===== src/rtl/irq_pkg.sv =====
// Shared types and helpers for the interrupt request front-end.
// Optional input synchronizer enabled by defining IRQ_SYNC_EN.
package irq_pkg;

  localparam int NSRC = 8;
  localparam int IDW  = 3;

  typedef enum logic {
    IRQ_IDLE,
    IRQ_OFFER
  } irq_state_e;

  // Returns {found, id} with the highest set index winning.
  function automatic logic [IDW:0] irq_pick(
    input logic [NSRC-1:0] cand
  );
    logic [IDW:0] r;
    r = '0;
    for (int i = 0; i < NSRC; i++) begin
      if (cand[i]) r = {1'b1, IDW'(i)};
    end
    return r;
  endfunction

endpackage


===== src/rtl/irq_line_capture.sv =====
// Per-line request capture: optional sync, sample, pending and overflow.
// IRQ_SYNC_EN adds a 2-flop synchronizer ahead of sampling.
module irq_line_capture
  import irq_pkg::*;
#(
  parameter bit EDGE = 1'b1
) (
  input  logic clk,
  input  logic rst_n,
  input  logic req,
  input  logic ack_clr,
  input  logic ovf_clr,
  output logic pending,
  output logic overflow
);

  logic src;

`ifdef IRQ_SYNC_EN
  logic s1, s2;

  always_ff @(posedge clk or negedge rst_n) begin
    if (!rst_n) begin
      s1 <= 1'b0;
      s2 <= 1'b0;
    end else begin
      s1 <= req;
      s2 <= s1;
    end
  end

  assign src = s2;
`else
  assign src = req;
`endif

  if (EDGE) begin : g_edge
    logic smp;
    logic rise;
    logic ovf_set;

    assign rise    = src & ~smp;
    // A set coinciding with the ack-clear keeps the line pending silently.
    assign ovf_set = rise & pending & ~ack_clr;

    always_ff @(posedge clk or negedge rst_n) begin
      if (!rst_n) begin
        smp      <= 1'b0;
        pending  <= 1'b0;
        overflow <= 1'b0;
      end else begin
        smp      <= src;
        pending  <= rise | (pending & ~ack_clr);
        overflow <= ovf_set | (overflow & ~ovf_clr);
      end
    end
  end else begin : g_level
    logic unused_in;

    assign unused_in = ack_clr ^ ovf_clr;
    assign overflow  = 1'b0;

    always_ff @(posedge clk or negedge rst_n) begin
      if (!rst_n) pending <= 1'b0;
      else        pending <= src;
    end
  end

endmodule


===== src/rtl/irq_request_latch.sv =====
// Interrupt request latch: enable mask, winner select, valid/ack offer FSM.
// Define IRQ_SYNC_EN to synchronize req_in inside each line capture.
module irq_request_latch
  import irq_pkg::*;
#(
  parameter logic [NSRC-1:0] EDGE_MODE = 8'hFF
) (
  input  logic            clk,
  input  logic            rst_n,
  input  logic [NSRC-1:0] req_in,
  input  logic            en_wr,
  input  logic [NSRC-1:0] en_data,
  output logic [NSRC-1:0] en_q,
  output logic [NSRC-1:0] pending,
  output logic            irq_valid,
  output logic [IDW-1:0]  irq_id,
  input  logic            irq_ack,
  output logic [NSRC-1:0] overflow,
  input  logic            ovf_clr
);

  irq_state_e     state_q, state_d;
  logic [IDW-1:0] id_q, id_d;
  logic [IDW:0]   pick;
  logic [NSRC-1:0] ack_clr;

  for (genvar i = 0; i < NSRC; i++) begin : g_line
    assign ack_clr[i] = irq_valid & irq_ack
                      & (id_q == IDW'(i));

    irq_line_capture #(
      .EDGE (EDGE_MODE[i])
    ) u_cap (
      .clk      (clk),
      .rst_n    (rst_n),
      .req      (req_in[i]),
      .ack_clr  (ack_clr[i]),
      .ovf_clr  (ovf_clr),
      .pending  (pending[i]),
      .overflow (overflow[i])
    );
  end

  always_ff @(posedge clk or negedge rst_n) begin
    if (!rst_n)     en_q <= '0;
    else if (en_wr) en_q <= en_data;
  end

  assign pick = irq_pick(pending & en_q);

  always_ff @(posedge clk or negedge rst_n) begin
    if (!rst_n) begin
      state_q <= IRQ_IDLE;
      id_q    <= '0;
    end else begin
      state_q <= state_d;
      id_q    <= id_d;
    end
  end

  // The offered id is frozen until the consumer acks it.
  always_comb begin
    state_d = state_q;
    id_d    = id_q;
    unique case (state_q)
      IRQ_IDLE: begin
        if (pick[IDW]) begin
          id_d    = pick[IDW-1:0];
          state_d = IRQ_OFFER;
        end
      end
      IRQ_OFFER: begin
        if (irq_ack) state_d = IRQ_IDLE;
      end
      default: state_d = IRQ_IDLE;
    endcase
  end

  assign irq_valid = (state_q == IRQ_OFFER);
  assign irq_id    = id_q;

endmodule

===== config.mk =====
export PLATFORM = ihp-sg13g2
export DESIGN_NAME = irq_request_latch
export DESIGN_NICKNAME = d
export VERILOG_FILES = /design/src/rtl/irq_pkg.sv /design/src/rtl/irq_line_capture.sv /design/src/rtl/irq_request_latch.sv
export SDC_FILE = /design/constraint.sdc
export NUM_CORES = 1
export LEC_CHECK = 0
export ABC_AREA = 1
export BUFFER_PORTS_ARGS = -buffer_cell sg13g2_buf_2
export CORE_MARGIN = 22
export CORE_UTILIZATION = 31
export DETAILED_ROUTE_END_ITERATION = 7
export SETUP_SLACK_MARGIN = 0.2
export SYNTH_ARGS = -nofsm -noshare
export SYNTH_HDL_FRONTEND = slang
export SYNTH_SLANG_ARGS = --single-unit

===== constraint.sdc =====
create_clock -name clk -period 1.2 [get_ports clk]
set_input_delay 0.06 -clock clk [delete_from_list [all_inputs] [get_ports clk]]
set_output_delay 0.06 -clock clk [all_outputs]
set_load 0.05 [all_outputs]

==> results.md, run 1 <==
- Status: finished clean
- Wire per inst: between 20 and 30 µm
- Reg2Reg Depth: 6
- Most used DFF post-synth: dfrbpq_1
- Post-synth top area share: around 60%
- Max Cap Viol: 0
- GPL Wtd Cong: ~0.50
- Largest stage delay, worst path: about 0.22 ns
- Number of CTS-inserted buffers: 9
- GRT busiest layer: Metal2
- Slowest cell on crit path: o21ai_1
- Site row count: 25
- DR iter-0 viols: 39
- Antenna violations before repair: 0
- Buffers & Inverters on Critical Path: 0
- Area after DPL: approximately 0.0032 mm²
- I/O Buffers: 48
- Hold Path Class: primary input to register
- Final setup vio count: 0
- Metal4 Use GR: less than 1%
- Share of cells above drive strength 1: 30.9%
- Grt total ovfl: 0
- N_diodes: 0
- Syn Nets: 183
- CTS max path bufs: 2
- Synthesis-to-layout area growth: 22.7%
- Pins over their fanout limit: 0
- H-tree levels: 3
- Core area: 0.00907 mm²
- Pin count of the biggest net entering global routing: 9
- Post-CTS resize count: 0
- Starting Density: between 30% and 40%
- Top cells by area, synth: dfrbpq_1 62%, inv_1 5.5%, buf_1 4.6%, nand2_1 4.6%, mux2_1 4.4%
- Hold Violations, Final: 0
- Peak VDD IR: 9.68 mV
- Reg-to-Reg End: irq_id[1]
- R2R setup slack: 0.37 ns
- RR Startpoint: en_q[2]
- CP dominant cell by count: nand2_2
- Synth cell types: 17
- First-pass GRT wire length: 8420 µm
- Metal2 GRT Util: about a tenth
- Fin crit period: 0.828 ns
- WL Metal2: between 3000 and 4000 µm
- Clk Latency, worst-skew pair: around 0.22 ns
- Hold Crit Depth: 2
- Critical path class: register to register
- DRC Markers: 0
- Die Area: approximately 0.020 mm²
- Drt via density: roughly 5
- Vias in the first global route: around 1.3k
- Post-Synthesis Cells: about 160
- Fmax: ~1200 MHz
- Post-Place Cells: just under 200
- Non-filler instance count after layout: 220
- CP Launch Type: register
- CTS clk-pin slew, worst paths: ~0.040 ns
- DRT Pass-1 Iters: 3
- Worst-margin pin slew: ~0.24 ns
- Most frequent cells in the layout: 49 x buf_2, 36 x dfrbpq_1, 33 x inv_1
- Fin crit share: between 60 and 70%
- Hold endpoint: en_q[3]
- Global Route Usage Sum: roughly 4.2%
- CP arrival: roughly 0.94 ns
- Tap cells: 0
- Metal3 Wirelength: around 2500 µm
- Rel. slew slack: 90.5%
- Routed Antenna Nets: 0
- Metal4 wire length: roughly 63 µm
- Final net count: approximately 240
- Critical path, cell by cell: nand2_2, nand2_2, o21ai_1, nand2_2, nand2_1, nand2_1
- RSZ-0062 raised after global routing: no
- Commonest non-fill, non-tap cell in the layout: buf_2
- Metal3 Use GR: about 6.7%
- Leading area contributor after synthesis: dfrbpq_1
- I/O Pins: 49
- Pleak: roughly 370 nW
- CP Capture Type: register
- Fin area: between 0.003 and 0.004 mm²
- FF+latch count, synth: 36
- Synth warnings: 1
- Die width: ~140 µm
- Cell Pwr Density: 1090 mW/mm²
- Cell family with most CP delay: simple AND/OR/NAND/NOR gates
- Post-synthesis sequential area ratio: between 60% and 70%
- Hold Path Origin: en_data[3]
- Die Y: roughly 140 µm
- Cell area after synthesis: 0.00287 mm²
- TritonCTS clock tree: built
- Via Count: between 1k and 1.5k
- Clk sink count: 36
- Root buf cell: buf_4
- Setup TNS: 0 ns
- HPWL after DPL: 4530 µm
- Post-synthesis average cell area: around 18 µm²
- Req. time, crit path: around 1.3 ns
- Final clock skew: 0.00429 ns
- Routed WL: between 5000 and 6000 µm
- Crit-path max FO: 5
- Number of max-slew violations in the final report: 0
## stage by stage
step	setup WS (ns)	util [%]	hold slack (ns)	power, mW
floorplan	0.302	-	0.0922	2.96
global placement	0.397	35.5	0.166	3.28
detailed placement	0.380	35.5	0.165	3.29
CTS	0.374	38.6	0.0122	3.88
global route	0.299	38.8	0.00670	4.03
finish	0.372	38.8	0.0253	3.83
## routing by layer
metal,up-vias,share of wire [%]
Metal1,641,-
Metal2,474,54
Metal3,4,45
Metal4,0,1.1
Metal5,-,0
## where the power goes
part	switching (mW)	total, mW	internal, mW
registers	0.158	2.10	1.94
clock network	0.271	0.555	0.284
logic	0.799	1.17	0.371
total	1.23	3.83	2.60
## worst register-to-register path, stage delays in order (launching register included)
cell and delay [ns]:
dfrbpq_1 0.20, nand2_2 0.05, nand2_2 0.06, o21ai_1 0.22, nand2_2 0.10, nand2_1 0.04, nand2_1 0.04
## registers in the layout (all words and copies together) (netlist names)
signal                   count
g_line.u_cap.g_edge.smp      8
irq_id                       3
g_line.u_cap.pending         8
irq_valid                    1
en_q                         8
g_line.u_cap.overflow        8
## synth_stat cells, types with 2 or more instances
library cell / instances
o21ai_1: 10
buf_1: 18
a21oi_1: 8
nand2_1: 18
mux2_1: 7
a21o_1: 8
nor2b_1: 3
nand3_1: 12
dfrbpq_1: 36
nand2_2: 6
nor3_2: 2
inv_1: 29
## worst max path at each step
stage,start,to,slack [ns],cells after the start
2_1_floorplan,en_q[2],irq_id[1],0.30,5
6_report,en_q[2],irq_id[1],0.37,6
3_3_place_gp,g_line[1].u_cap.pending,irq_id[1],0.40,6
4_1_cts,g_line[2].u_cap.pending,irq_id[1],0.37,6
3_5_place_dp,g_line[2].u_cap.pending,irq_id[1],0.38,6
5_1_grt,en_q[2],irq_id[1],0.30,6
## cell type report
class	count	area (µm²)
Clock buffer	9	131
Clock inverter	4	21.8
Fill cell	581	5560
Inverter	30	169
Multi-Input combinational cell	78	804
Sequential cell	36	1760
Timing Repair Buffer	63	628
## logic make-up after synthesis
logic type / share of synthesized area (%)
AO/OA/AOI/OAI: 9.62
buffers and inverters: 10.4
flip-flops: 61.5
multiplexers: 5.13
AND/OR/NAND/NOR: 13.3
## what timing repair did
item / CTS / global route
hold buffers: 8 / 1
hold endpoints to repair: 8 / 1
setup buffers: 0 / 0
(Power assumes the default switching activity.)
==> inputs of run 2 (changes only) <==
Clock period 1.2 ns to 0.8 ns, I/O delays scaled along.
==> run 2 against run 1 <==
Effect of this change: the flow now finishes with violations (setup timing); first-iteration DRC count rose by 2.6%; setup slack got worse by 0.41 ns; combinational power grew to 3.1 times the previous value; count of clock-buffer cells in the layout increased by 3; global-route usage up 0.38 points; die area unchanged; core utilization up 15 points; critical path type unchanged; critical endpoint unchanged.
==> results.md, run 2 (synthesis gave the netlist of run 1 again) <==
- CP arrival: 0.95 ns (about the same)
- DRT Pass-1 Iters: 4 (+1)
- Peak VDD IR: 15.3 mV (+58%)
- HPWL after DPL: 4690 µm (+3.3%)
- Rel. slew slack: 91.4% (+0.91 points)
- Worst-margin pin slew: 0.216 ns (-0.0228 ns)
- Critical path class: register to register
- Max Cap Viol: 0 (unchanged)
- Share of cells above drive strength 1: 52.7% (+22 points)
- Hold Path Class: primary input to register
- Violated checks: setup timing
- DR iter-0 viols: 40 (+2.6%)
- Cell Pwr Density: 1600 mW/mm² (+47%)
- Setup WS post-layout: -0.0414 ns (-0.413 ns)
- Number of CTS-inserted buffers: 9 (unchanged)
- Setup crit end: irq_id[1]
- Most frequent cells in the layout: 31 x inv_1, 31 x buf_2, 29 x buf_8
- Site row count: 25 (unchanged)
- Reg2Reg Depth: 6 (unchanged)
- Final setup vio count: 2 (+2)
- Crit-path max FO: 5 (unchanged)
- DRC Markers: 0 (unchanged)
- Status: finished, violations left
- I/O Pins: 49 (unchanged)
- Pin count of the biggest net entering global routing: 9 (unchanged)
- CP Launch Point: en_q[5]
- Vias in the first global route: 1,415 (+12%)
- Via Count: 1,332 (+19%)
- Hold Path Origin: en_data[6]
- Die Y: 140 µm (unchanged)
- Setup TNS: -0.0700 ns (-0.0700 ns)
- Grt total ovfl: 0 (unchanged)
- Fin crit period: 0.841 ns (+0.0130 ns)
- RR Startpoint: en_q[5]
- Fillers: 495 (-15%)
- Tap cells: 0 (unchanged)
- N_diodes: 0 (unchanged)
- Pleak: 315 nW (-14%)
- RSZ-0062 raised after global routing: yes
- Hold Violations, Final: 0 (unchanged)
- Antenna violations before repair: 0 (unchanged)
- Core area: 0.00907 mm² (unchanged)
- Wire per inst: 25.4 µm (-1.2%)
- Pins over their fanout limit: 0 (unchanged)
- CTS max path bufs: 2 (unchanged)
- Number of max-slew violations in the final report: 0 (unchanged)
- Post-Place Cells: 207 (+4.5%)
- Starting Density: 31.6% (unchanged)
- H-tree levels: 3 (unchanged)
- Non-filler instance count after layout: 264 (+20%)
- Die width: 140 µm (unchanged)
- Synthesis-to-layout area growth: 69.4%
- Routed Antenna Nets: 0 (unchanged)
- Final clock skew: 0.00469 ns (+0.000396 ns)
- Final net count: 280 (+17%)
- CP Launch Type: register
- Fmax: 1190 MHz (-1.5%)
- WHS: 0.0180 ns (-0.00729 ns)
- Root buf cell: buf_4
- Reg-to-Reg End: irq_id[1]
- CTS clk-pin slew, worst paths: 0.04 ns (about the same)
- Routed WL: 6700 µm (+19%)
- Global Route Usage Sum: 4.58% (+0.38 points)
- Drt via density: 5.05 (-0.80%)
- R2R setup slack: -0.04 ns (-0.41 ns)
- CP Capture Type: register
- Die Area: 0.0196 mm² (unchanged)
- Clk sink count: 36 (unchanged)
- GPL Wtd Cong: 0.494 (-0.18%)
- Req. time, crit path: 0.91 ns (-0.40 ns)
- I/O Buffers: 48 (unchanged)
- Clk Latency, worst-skew pair: 0.22 ns (about the same)
- Fin crit share: 105% (+36 points)
- First-pass GRT wire length: 9500 µm (+13%)
- TritonCTS clock tree: built
-- run 2: changes by cell type in the layout (fill, tap and decap cells not counted), moves of 10 or more --
| cell | delta |
|---|---|
| buf_16 | +10 |
| buf_1 | +16 |
| dfrbpq_2 | +28 |
| dfrbpq_1 | -28 |
| buf_8 | +29 |
| buf_2 | -18 |
-- run 2: layer usage --
layer,GRT usage [%],routed length (µm)
Metal2,10.8,3810
Metal3,7.83,2810
Metal4,0,70
Metal5,0,8
-- run 2: what timing repair did --
action | 4_1_cts | 5_1_grt
setup buffers | 15 | 11
setup endpoints to repair | 48 | 48
resized for setup | 75 | 45
hold buffers | 13 | 2
pin swaps | 6 | 5
endpoints found under the hold margin | 20 | 2
-- run 2: worst min-delay path by stage --
stage | to | cells past startpoint
global route | en_q[6] | 2
CTS | en_q[0] | 2
detailed placement | g_line[2].u_cap.g_edge.smp | 1
finish | en_q[6] | 2
global placement | g_line[7].u_cap.g_edge.smp | 1
floorplan | g_line[0].u_cap.g_edge.smp | 0
-- run 2: final cells by class --
type / count / area [µm²] / share of cell area [%]
flip-flops and latches: 36 / 1810 / 37.4
repair buffers: 104 / 1810 / 37.2
multi-input cells: 78 / 887 / 18.3
inverters: 30 / 172 / 3.55
clock buffers: 12 / 152 / 3.14
clock inverters: 4 / 21.8 / 0.448
-- run 2: report_power, final --
group	internal [mW]	switching [mW]	total, mW
Sequential	3.00	0.260	3.26
Combinational	2.01	1.60	3.61
Clock	0.469	0.443	0.912
-- run 2: through the flow --
stage               util, %  power, mW  cell area, µm²  setup slack (ns)
global placement       36.9       5.10            3350            0.0167
floorplan                 -       4.54            2930           0.00377
global route           53.5       8.09            4860           -0.0818
CTS                    47.7       6.96            4330            0.0550
finish                 53.5       7.78            4860           -0.0414
detailed placement     36.9       5.12            3350            0.0132
-- run 2: critical path, cell delays in order, from the launching register on --
cell and delay [ns]:
dfrbpq_2 0.20, nand2_1 0.06, nor2b_2 0.14, nand2_2 0.08, nand2_2 0.07, nand3_1 0.12, nand2_2 0.05
==> inputs of run 3 (changes only) <==
Settings changed: SKIP_CTS_REPAIR_TIMING set to 1.
==> run 3 against run 2 <==
Effect of this change: the run now ends clean; flip-flop and latch count unchanged; clock skew about the same; register-to-register slack better by 0.04 ns; critical endpoint is now g_line[6].u_cap.overflow; die area unchanged; design area down 6.3%; global-route usage down 0.33 points; routed wire length down 9.2%; highest routed layer is now Metal4.
==> results.md, run 3 (synthesis gave the netlist of run 1 again) <==
- Status: finished clean
- CTS max path bufs: 2 (unchanged)
- RR Startpoint: irq_valid
- Number of max-slew violations in the final report: 0 (unchanged)
- I/O Buffers: 48 (unchanged)
- H-tree levels: 3 (unchanged)
- Cell Pwr Density: 1590 mW/mm² (-0.97%)
- Post-Place Cells: 207 (unchanged)
- Area after DPL: 0.00335 mm² (unchanged)
- Hold Path Origin: en_data[7]
- Sw power: 2.14 mW (-7.1%)
- N_diodes: 0 (unchanged)
- Root buf cell: buf_4
- Reg area: 0.00181 mm² (unchanged)
- Routed Antenna Nets: 0 (unchanged)
- CP Launch Type: register
- Routed WL: 6090 µm (-9.2%)
- Fmax: 1250 MHz (+5.4%)
- Antenna violations before repair: 0 (unchanged)
- Hold Violations, Final: 0 (unchanged)
- Metal4 wire length: 5 µm (-93%)
- Grt total ovfl: 0 (unchanged)
- Fin area: 0.00455 mm² (-6.3%)
- Sequential fraction of design power: 45.4% (+3.5 points)
- TritonCTS clock tree: built
- CTS clk-pin slew, worst paths: 0.04 ns (about the same)
- Clk pwr share: 12.5% (+0.8 points)
- Logic gate share of total power: 42.1% (-4.3 points)
- Drt via density: 4.97 (-1.5%)
- Final setup vio count: 0 (-2)
- Fillers: 526 (+6.3%)
- Max Cap Viol: 0 (unchanged)
- RSZ-0062 raised after global routing: yes
- Non-filler instance count after layout: 253 (-4.2%)
- Req. time, crit path: 0.90 ns (about the same)
- CP arrival: 0.90 ns (-0.05 ns)
- Multi-input logic area: 873 µm² (-1.6%)
- Commonest non-fill, non-tap cell in the layout: inv_1
- DRT Pass-1 Iters: 4 (unchanged)
- Pins over their fanout limit: 0 (unchanged)
- Die Area: 0.0196 mm² (unchanged)
- Wire per inst: 24.1 µm (-5.3%)
- Vias in the first global route: 1,279 (-9.6%)
- Worst-margin pin slew: 0.208 ns (-0.00810 ns)
- Die Y: 140 µm (unchanged)
- Metal3 Wirelength: 2700 µm (-4.0%)
- First-pass GRT wire length: 8730 µm (-8.1%)
- Hold Path Class: primary input to register
- Final clock skew: 0.00486 ns (+0.000169 ns)
- Starting Density: 31.6% (unchanged)
- Pleak: 325 nW (+3.2%)
- DRC Markers: 0 (unchanged)
- Fin crit period: 0.798 ns (-0.0429 ns)
- Die width: 140 µm (unchanged)
- Core area: 0.00907 mm² (unchanged)
- Critical path class: register to register
- R2R setup slack: 0.002 ns (+0.04 ns)
- Clk sink count: 36 (unchanged)
- Synthesis-to-layout area growth: 58.7%
- HPWL after DPL: 4690 µm (unchanged)
- CP Launch Point: irq_valid
- Pin count of the biggest net entering global routing: 9 (unchanged)
- Fin crit share: 99.8% (-5.4 points)
- Tot Pwr: 7.22 mW (-7.2%)
- Int Power: 5.08 mW (-7.3%)
- Switching fraction of total power: 29.7% (+0.030 points)
- Global Route Usage Sum: 4.26% (-0.33 points)
- Peak VDD IR: 8.08 mV (-47%)
- Site row count: 25 (unchanged)
- Via Count: 1,257 (-5.6%)
- Rel. slew slack: 91.7% (+0.32 points)
- Top routing layer in use: Metal4
- DR iter-0 viols: 35 (-13%)
- Final net count: 269 (-3.9%)
- Most frequent cells in the layout: 32 x inv_1, 28 x dfrbpq_2, 28 x buf_8
- WL Metal2: 3380 µm (-11%)
- CP Capture Type: register
- Tap cells: 0 (unchanged)
- Number of CTS-inserted buffers: 9 (unchanged)
- GPL Wtd Cong: 0.494 (unchanged)
- Share of cells above drive strength 1: 49.4% (-3.2 points)
- I/O Pins: 49 (unchanged)
- Clk Latency, worst-skew pair: 0.22 ns (about the same)
- Crit-path max FO: 4 (-1)
run 3: cell types whose count changed in the layout (fill, tap and decap cells not counted), sizes merged:
| cell | before | now |
|---|---|---|
| buf | 101 | 91 |
| dlygate4sd3 | 15 | 14 |
run 3: path summary, 6_finish.rpt:
kind | end | cells after the start
worst max-delay path | g_line[6].u_cap.overflow | 5
worst min-delay path | en_q[7] | 2
worst max register to register | g_line[6].u_cap.overflow | 5
worst min register to register | g_line[1].u_cap.overflow | 2
max in group asynchronous | g_line[3].u_cap.g_edge.smp | 2
min in group asynchronous | irq_valid | 1
run 3: cell type report:
cell class,instances,share of cell area (%)
timing repair buffer,93,33.4
clock buffer,12,3.35
sequential,36,39.9
clock inverter,4,0.478
multi-input combinational,78,19.2
inverter,30,3.75
run 3: critical path, cell delays in order, from the launching register on:
cell,delay [ns]
dfrbpq_2,0.22
inv_4,0.04
nor3_2,0.20
a21oi_2,0.11
nand3_1,0.06
o21ai_1,0.05
run 3: routing by layer:
| layer | vias to the layer above | global-route usage, % |
|---|---|---|
| Metal5 | - | 0 |
| Metal4 | 0 | 0 |
| Metal3 | 2 | 7.51 |
| Metal2 | 544 | 9.77 |
| Metal1 | 711 | - |
run 3: power groups by stage:
stage               Combinational (mW)  Clock [mW]  Sequential, mW
floorplan                         1.18           0            3.36
global placement                  1.91           0            3.19
detailed placement                1.93           0            3.20
CTS                               1.94       0.936            3.17
global route                      3.22        1.01            3.31
finish                            3.04       0.905            3.28
run 3: through the flow:
stage	worst slack, ns	TNS, ns	hold slack (ns)	utilization (%)
after CTS	0.00413	0	-0.101	38.8
after detailed placement	0.0132	0	0.145	36.9
after global placement	0.0167	0	0.144	36.9
final	0.00151	0	0.0105	50.2
after global routing	-0.0389	-0.240	0.000488	50.2
after floorplan	0.00377	0	0.0722	-
